## config.mk

```make
export PLATFORM = asap7
export DESIGN_NAME = slot_alloc
export DESIGN_NICKNAME = d
export VERILOG_FILES = /design/src/rtl/alloc_pkg.sv /design/src/rtl/prio_enc_n.sv /design/src/rtl/slot_alloc.sv
export SDC_FILE = /design/constraint.sdc
export NUM_CORES = 1
export LEC_CHECK = 0
export BUFFER_PORTS_ARGS = -buffer_cell BUFx4_ASAP7_75t_R
export CAP_MARGIN = 20
export CORE_UTILIZATION = 26
export CORNER = BC
export DETAILED_ROUTE_END_ITERATION = 16
export SLEW_MARGIN = 20
export SYNTH_ARGS = -nofsm -noshare
export SYNTH_HDL_FRONTEND = slang
export SYNTH_HIERARCHICAL = 1
export SYNTH_MINIMUM_KEEP_SIZE = 0
export SYNTH_SLANG_ARGS = --single-unit
```

## constraint.sdc

```tcl
# times in ps, capacitances in fF
create_clock -name clk -period 780 [get_ports clk]
set_input_delay 156 -clock clk [delete_from_list [all_inputs] [get_ports clk]]
set_output_delay 156 -clock clk [all_outputs]
set_load 1 [all_outputs]
```

## src/rtl/alloc_pkg.sv

```systemverilog
// Shared constants for the slot allocator.
// Holds the default geometry (entries, alloc ports, free ports) and the
// slot-index type for that default geometry. Blocks with other geometries
// derive their own widths from their parameters.
package alloc_pkg;

  localparam int DEF_NUM_ENTRIES = 12;
  localparam int DEF_ALLOC_PORTS = 2;
  localparam int DEF_FREE_PORTS  = 2;
  localparam int DEF_IDX_W       = $clog2(DEF_NUM_ENTRIES);

  typedef logic [DEF_IDX_W-1:0] idx_t;

endpackage : alloc_pkg

```

## src/rtl/prio_enc_n.sv

```systemverilog
// Lowest-set-bit priority encoder.
// Ports:
//   vec   - input vector to scan
//   found - high when any bit of vec is set
//   idx   - index of the lowest set bit, 0 when found is low
module prio_enc_n
  import alloc_pkg::*;
#(
  parameter int N     = DEF_NUM_ENTRIES,
  parameter int IDX_W = (N > 1) ? $clog2(N) : 1
) (
  input  logic [N-1:0]     vec,
  output logic             found,
  output logic [IDX_W-1:0] idx
);

  // Scan from the top down so the last hit written is the lowest set bit.
  always_comb begin
    found = 1'b0;
    idx   = '0;
    for (int i = N - 1; i >= 0; i--) begin
      if (vec[i]) begin
        found = 1'b1;
        idx   = IDX_W'(i);
      end
    end
  end

endmodule : prio_enc_n

```

## src/rtl/slot_alloc.sv

```systemverilog
// Multi-port slot allocator over a busy bitmap.
// Each cycle, requesting alloc ports receive the lowest free slots in port
// order; free ports return slots to the pool on the next edge.
//
// Request/grant semantics: alloc_req[p] is a request, alloc_gnt[p] is a
// combinational answer in the same cycle. A slot is consumed exactly when
// alloc_req[p] && alloc_gnt[p] at a rising edge (and neither rst nor flush
// is high). There is no back-pressure on the free side: a free request is
// always accepted, and ignored if it names an out-of-range or already-free
// slot.
//
// Ports:
//   clk, rst     - clock, synchronous active-high reset
//   flush        - return every slot to free; blocks grants this cycle
//   alloc_req    - per-port allocation request
//   alloc_gnt    - per-port grant
//   alloc_idx    - granted slot per port, port p at [p*IDX_W +: IDX_W]; 0 if
//                  not granted
//   free_valid   - per-port free request
//   free_idx     - slot to free per port, port f at [f*IDX_W +: IDX_W]
//   free_count   - number of free slots (registered)
//   empty        - no slot in use
//   full         - no slot free
module slot_alloc
  import alloc_pkg::*;
#(
  parameter  int NUM_ENTRIES = DEF_NUM_ENTRIES,
  parameter  int ALLOC_PORTS = DEF_ALLOC_PORTS,
  parameter  int FREE_PORTS  = DEF_FREE_PORTS,
  localparam int IDX_W       = $clog2(NUM_ENTRIES),
  localparam int CNT_W       = $clog2(NUM_ENTRIES + 1)
) (
  input  logic                         clk,
  input  logic                         rst,
  input  logic                         flush,
  input  logic [ALLOC_PORTS-1:0]       alloc_req,
  output logic [ALLOC_PORTS-1:0]       alloc_gnt,
  output logic [ALLOC_PORTS*IDX_W-1:0] alloc_idx,
  input  logic [FREE_PORTS-1:0]        free_valid,
  input  logic [FREE_PORTS*IDX_W-1:0]  free_idx,
  output logic [CNT_W-1:0]             free_count,
  output logic                         empty,
  output logic                         full
);

  logic [NUM_ENTRIES-1:0] busy_q;
  logic [NUM_ENTRIES-1:0] base_avail;
  logic [NUM_ENTRIES-1:0] set_mask;
  logic [NUM_ENTRIES-1:0] clr_mask;
  logic [NUM_ENTRIES-1:0] busy_d;
  logic [CNT_W-1:0]       cnt_d;

  // Slots freed this cycle are still busy in busy_q, so they are never
  // offered for allocation until the following cycle.
  assign base_avail = flush ? '0 : ~busy_q;

  // Grant chain: each stage takes the lowest available slot and removes it
  // from the vector seen by the next port. A non-requesting port passes the
  // vector through untouched.
  for (genvar p = 0; p < ALLOC_PORTS; p++) begin : g_port
    logic [NUM_ENTRIES-1:0] avail_in;
    logic [NUM_ENTRIES-1:0] avail_out;
    logic                   found;
    logic [IDX_W-1:0]       enc_idx;
    logic                   gnt;

    if (p == 0) begin : g_head
      assign avail_in = base_avail;
    end else begin : g_tail
      assign avail_in = g_port[p-1].avail_out;
    end

    prio_enc_n #(
      .N     (NUM_ENTRIES),
      .IDX_W (IDX_W)
    ) u_enc (
      .vec   (avail_in),
      .found (found),
      .idx   (enc_idx)
    );

    assign gnt       = alloc_req[p] & found;
    assign avail_out = gnt ? (avail_in & ~(NUM_ENTRIES'(1) << enc_idx)) : avail_in;

    assign alloc_gnt[p]                 = gnt;
    assign alloc_idx[p*IDX_W +: IDX_W]  = gnt ? enc_idx : '0;
  end

  // Everything removed along the chain is what gets allocated.
  assign set_mask = base_avail & ~g_port[ALLOC_PORTS-1].avail_out;

  // Duplicate frees collapse into one bit; out-of-range indices are dropped.
  always_comb begin
    clr_mask = '0;
    for (int f = 0; f < FREE_PORTS; f++) begin
      if (free_valid[f] && (int'(free_idx[f*IDX_W +: IDX_W]) < NUM_ENTRIES)) begin
        clr_mask[free_idx[f*IDX_W +: IDX_W]] = 1'b1;
      end
    end
  end

  // set_mask only touches free slots and clr_mask only matters on busy ones,
  // so the two never fight over a bit.
  always_comb begin
    busy_d = '0;
    if (!flush) begin
      busy_d = (busy_q & ~clr_mask) | set_mask;
    end
  end

  always_comb begin
    cnt_d = '0;
    for (int i = 0; i < NUM_ENTRIES; i++) begin
      cnt_d = cnt_d + CNT_W'(!busy_d[i]);
    end
  end

  always_ff @(posedge clk) begin
    if (rst) begin
      busy_q     <= '0;
      free_count <= CNT_W'(NUM_ENTRIES);
    end else begin
      busy_q     <= busy_d;
      free_count <= cnt_d;
    end
  end

  // Decoded from the registered count, so they change on the same edge.
  assign empty = (free_count == CNT_W'(NUM_ENTRIES));
  assign full  = (free_count == '0);

endmodule : slot_alloc

```

==> results of run 1 <==
## metrics by stage
| stage | instance area [um2] | hold slack [ps] |
|---|---|---|
| 2_1_floorplan | 29.2 | 54.7 |
| 3_3_place_gp | 37.6 | 58.9 |
| 3_5_place_dp | 37.6 | 58.7 |
| 4_1_cts | 37.9 | 59.3 |
| 5_1_grt | 38.7 | 61.3 |
| 6_report | 38.7 | 59.2 |
## timing repair
action | CTS | global route
cloned | 0 | 1
resized for setup | 0 | 5
setup buffers | 0 | 4
pin swaps | 3 | 18
setup endpoints to repair | 1 | 1
hold buffers | 0 | 0
## worst min-delay path, cell delays in order, from the launching register on
cell and delay, ps:
DFFHQNx1 43, INVx1 10, NAND2x1 7, AND4x1 12
## power breakdown
| group | total [uW] | switching (uW) | internal, uW |
|---|---|---|---|
| sequential | 37.5 | 2.09 | 35.4 |
| combinational | 75.0 | 33.6 | 41.3 |
| clock | 18.2 | 9.92 | 8.29 |
## per-layer routing
layer | GRT usage | wire [um] | vias up
M1 | - | - | 1074
M3 | 0.120 | 363 | 156
M7 | 0 | 0 | -
M4 | 0.00947 | 58 | 24
M2 | 0.120 | 240 | 1384
M6 | 0 | 0 | 0
M5 | 0.0117 | 20 | 0
## how the worst min path moves through the flow
stage	startpoint	to	depth (start not counted)
2_1_floorplan	busy_q[8]	free_count[0]	3
3_3_place_gp	busy_q[11]	busy_q[11]	3
3_5_place_dp	busy_q[11]	busy_q[11]	3
4_1_cts	busy_q[11]	busy_q[11]	3
5_1_grt	busy_q[11]	busy_q[11]	3
6_report	busy_q[11]	busy_q[11]	3
## cell usage in the layout (no fill, tap or decap), types with 2 or more instances in the layout
cell type / instances
OA211x2: 5
XNOR2x2: 3
AO221x1: 9
NAND2x1: 10
OR4x1: 10
AND3x1: 14
AND3x4: 3
AOI22x1: 2
AOI211x1: 7
OR5x1: 12
INVx4: 2
AND2x4: 4
AOI21x1: 3
AO32x1: 2
AND4x1: 4
OR2x2: 7
AND2x2: 30
NOR2x1: 17
DFFHQNx1: 16
BUFx2: 3
BUFx3: 53
OR3x2: 2
AO33x2: 3
NAND2x2: 3
FAx1: 7
OR3x1: 9
AO21x1: 18
BUFx4: 29
INVx1: 53
## state kept, by name, indices dropped and copies added (netlist names)
name / cells
busy_q: 12
free_count: 4
## area by class of cell
type / instances / area share
multi-input cells: 187 / 0.536
repair buffers: 84 / 0.207
flip-flops and latches: 16 / 0.121
inverters: 56 / 0.0686
well taps: 76 / 0.0573
clock buffers: 4 / 0.00867
repair inverters: 1 / 0.00226
## kinds of logic after synthesis
logic type | after synthesis
AOI/OAI and AO/OA | 51
xor gates and xnor gates | 3
adders and majority gates | 7
buffers and inverters | 67
DFF | 16
and+or+nand+nor | 126
==> impl_metrics.py, run 1 <==
metrics = {
    "critical_path": {
        "cp_slowest_stage_delay_ps": 57,
        "r2r_start": "busy_q[10]",
        "worstRegToRegCells": 28,
        "critPathMostFrequentCell": "FAx1",
        "critical_path.top_delay_family": "simple AND/OR/NAND/NOR gates",
        "crit_start": "flush",
        "cp.arrival_ps": 789,
        "crit_type": "in -> reg",
        "cp.required_ps": 801,
        "crit_slowest_cell": "FAx1",
        "crit_fanout": 6,
        "critPathLaunchType": "input port",
        "path_buf_inv": 7,
        "path_depth": 30,
        "cp-endpoint": "free_count[2]",
        "reg2reg_to": "free_count[2]",
        "ff2ff_setup_slack_ps": 105,
        "end_kind": "flip-flop",
    },
    "timing": {
        "finalSetupTns_ps": 0,
        "setup_violations": 0,
        "fin_crit_ps": 768,
        "maxSlewHeadroom": 0.794,
        "tightest_slew_ps": 65.9,
        "maxClockFrequency_mhz": 1300,
        "rsz0062_at_grt": "true",
        "finalHoldViolCount": 0,
        "final-max-slew-violation-count": 0,
        "fin_worst_skew_ps": 2.46,
        "worst_slack_ps": 12.4,
        "fin_crit_sh": 0.984,
    },
    "flow_run": {
        "cap_violations": 0,
    },
    "synth": {
        "synth_top_cell_by_area": "DFFHQNx1",
        "syn_nets": 292,
        "avgSynthCellArea_um2": 0.104,
        "ys_types": 30,
        "synth-adder-area-share": 0.0509,
        "synth_ff_type": "DFFHQNx1",
        "synth_compound_area_frac": 0.222,
        "synth_comb_area_leader": "simple AND/OR/NAND/NOR gates",
        "synthCells": 270,
        "synth_seq_cells": 16,
        "synth-xor-area-share": 0.0171,
        "synth_top_area_share": 0.166,
        "synthSimpleGateAreaFrac": 0.420,
        "synth_most_common_cell": "INVx1",
        "async_flop_share": 0,
        "synth_commonest_cells": "INVx1 (56), AND2x2 (33), AO21x1 (18)",
        "synth_area_um2": 28.1,
        "synth_area_leaders": "DFFHQNx1 (17%), AND2x2 (10%), INVx1 (8.7%), AO21x1 (5.6%), NOR2x1 (5.3%)",
        "yosysSeqAreaShare": 0.166,
        "yosys_warnings": 34,
    },
    "placement": {
        "dp_cells": 415,
        "dp_hpwl_um": 585,
        "globalplace.congestion": 0.550,
        "port_buffers": 30,
        "place_ws_ps": -36.7,
    },
    "route": {
        "drt_pass1_iterations": 4,
        "dr_total_vias": 2638,
        "ant_nets": 0,
        "viasPerCell": 6.22,
        "drt-initial-drc-count": 130,
        "drc": 0,
        "routed_wl_um": 682,
        "wire_per_inst_um": 1.61,
    },
    "floorplan": {
        "dieArea_um2": 154,
        "initial_core_util": 0.264,
        "chipHeight_um": 12.4,
        "core_area_um2": 106,
        "chipWidth_um": 12.4,
        "ioPinCount": 31,
        "rows": 38,
    },
    "grt": {
        "grt_pass1_vias": 2491,
        "grt_overflow": 0,
        "grt_start_max_net_pins": 14,
        "grt_usage": 0.0542,
        "grt_pass1_wl_um": 1110,
    },
    "clocking": {
        "clk_path_buf_depth": 2,
        "clock-sinks": 16,
        "numCtsBuffers": 3,
        "insertion_delay_ps": 33,
        "cts_tree": "done",
        "htreeDepth": 1,
        "clk_pin_slew_worst_paths_ps": 20,
        "root_buffer": "BUFx2",
    },
    "final_layout": {
        "postLayoutCoreUtil": 0.364,
        "diodes": 0,
        "area_delta_synth_final_pct": 37.7,
        "ff_latch_area_um2": 4.67,
        "fill_cells": 528,
        "nets": 371,
        "multi_input_area_um2": 20.7,
        "drive_above_1_share": 0.443,
        "instances_no_fill": 424,
    },
    "pwr": {
        "powerDensity_mw_per_mm2": 3380,
        "p_leak_uw": 0.0276,
        "total_power_uw": 131,
        "ir_worst_vdd_mv": 0.777,
    },
    "status": {
        "outcome": "finished clean",
    },
    "hold_path": {
        "min_path_type": "reg -> reg",
    },
}
Note: power is estimated with default switching activity, not from simulation.
==> inputs of run 2 (changes only) <==
clock period = 720 ps   (was 780 ps; I/O delays follow)
==> impl_metrics.py, run 2 (same netlist as run 1, synthesis figures left out) <==
metrics = {
    "route": {
        "drt-initial-drc-count": 78,
        "viasPerCell": 6.11,
        "dr_total_vias": 2620,
        "wire_per_inst_um": 1.61,
        "ant_nets": 0,
        "drc": 0,
        "routed_wl_um": 691,
        "drt_pass1_iterations": 4,
    },
    "floorplan": {
        "dieArea_um2": 154,
        "ioPinCount": 31,
        "chipHeight_um": 12.4,
        "chipWidth_um": 12.4,
        "initial_core_util": 0.264,
        "rows": 38,
        "core_area_um2": 106,
    },
    "pwr": {
        "powerDensity_mw_per_mm2": 3560,
        "ir_worst_vdd_mv": 0.867,
        "p_leak_uw": 0.0293,
    },
    "timing": {
        "fin_crit_ps": 747,
        "finalSetupTns_ps": -26.6,
        "tightest_slew_ps": 66.4,
        "worst_slack_ps": -26.6,
        "maxSlewHeadroom": 0.792,
        "rsz0062_at_grt": "true",
        "final-max-slew-violation-count": 0,
        "fin_worst_skew_ps": 2.86,
        "fin_crit_sh": 1.04,
        "fin_hold_ws_ps": 60.5,
        "finalHoldViolCount": 0,
        "setup_violations": 1,
        "maxClockFrequency_mhz": 1340,
    },
    "final_layout": {
        "largest_register_ff_count": 12,
        "final_common_cell": "BUFx3",
        "drive_above_1_share": 0.453,
        "largest_register": "busy_q",
        "nets": 376,
        "area_delta_synth_final_pct": 40.6,
        "top_regs": "busy_q: 12 flops, free_count: 4 flops",
        "final_cell_area_um2": 39.5,
        "final_cell_mix": "BUFx3 (55), INVx1 (53), BUFx4 (29), AND2x2 (27), AO21x1 (18)",
        "diodes": 0,
    },
    "placement": {
        "dp_hpwl_um": 598,
        "port_buffers": 30,
        "post_dp_cell_area_um2": 38.0,
        "globalplace.congestion": 0.578,
    },
    "grt": {
        "grt_overflow": 0,
        "grt_usage": 0.0553,
        "grt_pass1_wl_um": 1120,
        "grt_start_max_net_pins": 12,
        "grt_pass1_vias": 2526,
    },
    "flow_run": {
        "cap_violations": 0,
    },
    "critical_path": {
        "cp.required_ps": 741,
        "cp.arrival_ps": 768,
        "crit_slowest_cell": "FAx1",
        "end_kind": "flip-flop",
        "crit_type": "in -> reg",
        "crit_fanout": 8,
        "critPathLaunchType": "input port",
        "cp_slowest_stage_delay_ps": 58,
        "critPathMostFrequentCell": "FAx1",
    },
    "clocking": {
        "cts_tree": "done",
        "root_buffer": "BUFx2",
        "cts_hold_buf": 0,
        "clk_path_buf_depth": 2,
        "numCtsBuffers": 3,
        "htreeDepth": 1,
        "clk_pin_slew_worst_paths_ps": 22,
        "insertion_delay_ps": 33,
        "clock-sinks": 16,
    },
    "status": {
        "outcome": "finished with violations",
        "failed_checks": "negative setup slack",
    },
    "hold_path": {
        "min_path_type": "reg -> reg",
    },
}
[run 2: cell types whose count changed in the layout (fill, tap and decap cells not counted)]
cell | previous run | this run
AND2x2 | 30 | 27
AND2x4 | 4 | 7
BUFx6f | 1 | 4
BUFx3 | 53 | 55
AO32x1 | 2 | 1
AO32x2 | 1 | 2
[run 2: layout make-up]
class / instances / area (um2)
clock buffer: 4 / 0.335
fill: 536 / 66.9
inverter: 56 / 2.65
multi-input combinational: 187 / 20.9
sequential: 16 / 4.67
tap: 76 / 2.22
timing repair buffer: 89 / 8.62
timing repair inverter: 1 / 0.0875
[run 2: through the flow]
step / instances / utilization / setup WS, ps / total power (uW)
finish: 429 / 0.371 / -26.6 / 141
global route: 429 / 0.371 / -57.2 / 146
CTS: 428 / 0.370 / -27.3 / 143
detailed placement: 417 / 0.357 / -86.4 / 121
global placement: 417 / 0.357 / -82.3 / 121
floorplan: 270 / - / -68.3 / 95.9
[run 2: path summary, 6_finish.rpt]
check / slack, ps / depth (start not counted) / from / to
setup reg to reg: 51 / 27 / busy_q[10] / free_count[2]
hold / removal: 60 / 3 / busy_q[11] / busy_q[11]
hold reg to reg: 60 / 3 / busy_q[11] / busy_q[11]
setup / recovery: -27 / 29 / flush / free_count[2]
[run 2: critical path: cells and delay by family]
kind / cells / cell delay, ps
xor gates and xnor gates: 2 / 50
AOI/OAI and AO/OA: 2 / 31
buffers and inverters: 8 / 90
adders and majority gates: 5 / 197
and+or+nand+nor: 12 / 248
[run 2: timing repair]
item / in CTS / in global routing
cloned: 1 / 0
setup buffers: 6 / 3
gates resized for setup: 8 / 1
endpoints found under the hold margin: 0 / 0
pin swaps: 20 / 3
endpoints found under the setup margin: 4 / 4
[run 2: power by group]
| group | leakage, uW | total, uW | switching (uW) | internal (uW) |
|---|---|---|---|---|
| clock | 0.000217 | 19.9 | 10.9 | 8.98 |
| combinational | 0.0265 | 80.3 | 36.1 | 44.1 |
| sequential | 0.00256 | 40.6 | 2.28 | 38.3 |
[run 2: routing by layer]
metal	vias to the layer above	global-route usage	wire length (um)	part of all wire
M7	-	0	0	0
M6	0	0	0	0
M5	0	0.0122	24	0.035
M4	28	0.00842	54	0.078
M3	133	0.122	363	0.53
M2	1375	0.124	248	0.36
M1	1084	-	-	-
==> inputs of run 3 (changes only) <==
MAX_ROUTING_LAYER = M5   (was not set)
==> impl_metrics.py, run 3 (same netlist as run 1, synthesis figures left out) <==
metrics = {
    "final_layout": {
        "drive_above_1_share": 0.449,
        "multi_input_area_um2": 20.8,
        "largest_register_ff_count": 12,
        "postLayoutCoreUtil": 0.367,
        "fill_cells": 560,
        "nets": 373,
        "largest_register": "busy_q",
        "area_delta_synth_final_pct": 39.1,
        "final_common_cell": "INVx1",
        "ff_latch_area_um2": 4.67,
        "final_cell_mix": "INVx1 (53), BUFx3 (52), BUFx4 (29), AND2x2 (28), AO21x1 (18)",
        "final_cell_area_um2": 39.1,
        "top_regs": "busy_q: 12 flops, free_count: 4 flops",
        "diodes": 0,
    },
    "clocking": {
        "numCtsBuffers": 3,
        "cts_tree": "done",
        "root_buffer": "BUFx2",
        "htreeDepth": 1,
        "cts_hold_buf": 0,
        "clk_path_buf_depth": 2,
        "clk_pin_slew_worst_paths_ps": 21,
        "clock-sinks": 16,
        "insertion_delay_ps": 32,
    },
    "critical_path": {
        "cp.required_ps": 741,
        "crit_fanout": 8,
        "crit_type": "in -> reg",
        "crit_slowest_cell": "FAx1",
        "ff2ff_setup_slack_ps": 42,
        "reg2reg_to": "free_count[2]",
        "crit_start": "flush",
        "end_kind": "flip-flop",
        "critPathMostFrequentCell": "FAx1",
        "critPathLaunchType": "input port",
        "cp_slowest_stage_delay_ps": 57,
        "r2r_start": "busy_q[10]",
        "worstRegToRegCells": 29,
        "cp.arrival_ps": 775,
    },
    "route": {
        "routed_wl_um": 700,
        "m4_wirelength_um": 42,
        "drt-initial-drc-count": 86,
        "drt_pass1_iterations": 4,
        "wire_per_inst_um": 1.64,
        "highest_layer": "M5",
        "viasPerCell": 6.20,
        "wl_m2_um": 269,
        "drc": 0,
        "ant_nets": 0,
        "m3_length_um": 369,
        "dr_total_vias": 2640,
    },
    "pwr": {
        "p_leak_uw": 0.0286,
        "ir_worst_vdd_mv": 0.956,
        "powerDensity_mw_per_mm2": 3620,
    },
    "hold_path": {
        "hp-start": "busy_q[11]",
        "whs_endpoint": "busy_q[11]",
        "min_path_type": "reg -> reg",
        "holdPathStages": 3,
    },
    "timing": {
        "fin_hold_ws_ps": 60.7,
        "rsz0062_at_grt": "true",
        "finalHoldViolCount": 0,
        "maxClockFrequency_mhz": 1330,
        "final-max-slew-violation-count": 0,
        "worst_slack_ps": -34.2,
        "setup_violations": 2,
        "fin_crit_ps": 754,
        "maxSlewHeadroom": 0.797,
        "tightest_slew_ps": 64.8,
        "fin_crit_sh": 1.05,
        "fin_worst_skew_ps": 2.19,
    },
    "grt": {
        "grt_overflow": 0,
        "grt_start_max_net_pins": 12,
        "grt_pass1_vias": 2554,
        "grt_usage": 0.0745,
        "grt_pass1_wl_um": 1160,
    },
    "status": {
        "failed_checks": "negative setup slack",
        "outcome": "finished with violations",
    },
    "floorplan": {
        "ioPinCount": 31,
        "initial_core_util": 0.264,
        "dieArea_um2": 154,
        "core_area_um2": 106,
        "chipWidth_um": 12.4,
        "rows": 38,
        "chipHeight_um": 12.4,
    },
    "placement": {
        "port_buffers": 30,
        "dp_hpwl_um": 595,
        "post_dp_cell_area_um2": 37.4,
        "globalplace.congestion": 0.589,
    },
    "flow_run": {
        "cap_violations": 0,
    },
}
## run 3: cell types whose count changed in the layout (fill, tap and decap cells not counted)
cell    change
AND2x4      -1
BUFx3       -3
AND3x4      -1
AND2x2      +1
AND3x2      +1
## run 3: area by class of cell
class | count | share of cell area
timing repair inverter | 1 | 0.00224
clock buffer | 4 | 0.00858
tap | 76 | 0.0567
inverter | 56 | 0.0679
multi-input combinational | 187 | 0.531
sequential | 16 | 0.119
timing repair buffer | 86 | 0.214
## run 3: worst max path at each step
stage / to / slack, ps / cells after the start
after floorplan: free_count[2] / -68 / 32
after detailed placement: free_count[2] / -89 / 29
after CTS: free_count[2] / -35 / 30
after global placement: free_count[2] / -85 / 29
final: free_count[2] / -34 / 30
after global routing: free_count[2] / -60 / 31
## run 3: report_power, final
part	internal, uW	switching, uW	leakage [uW]
clock network	8.98	10.9	0.000217
registers	38.3	2.27	0.00256
logic	44.5	36.3	0.0258
total	91.8	49.5	0.0286
## run 3: repair_timing
| action | CTS | global route |
|---|---|---|
| cloned | 1 | 0 |
| setup buffers | 6 | 6 |
| endpoints found under the setup margin | 4 | 4 |
| pin swaps | 21 | 19 |
| resized for setup | 6 | 1 |
## run 3: critical path, delay by kind of cell
| kind | cells | cell delay (ps) |
|---|---|---|
| compound gates | 4 | 69 |
| xor+xnor | 2 | 50 |
| fa+ha+maj | 5 | 209 |
| buf+inv | 7 | 86 |
| simple gates | 12 | 210 |
## run 3: per-layer routing
metal / global-route usage / up-vias
M2: 0.130 / 1419
M1: - / 1079
M4: 0.00789 / 24
M7: - / -
M5: 0.0117 / 0
M3: 0.125 / 118
M6: - / 0
## run 3: metrics by stage
stage | power, uW | setup WS, ps | instances | TNS (ps)
floorplan | 95.9 | -68.3 | 270 | -127
global placement | 120 | -84.6 | 411 | -219
detailed placement | 120 | -89.3 | 411 | -241
CTS | 142 | -35.1 | 422 | -37.9
global route | 146 | -60.0 | 426 | -112
finish | 141 | -34.2 | 426 | -35.0
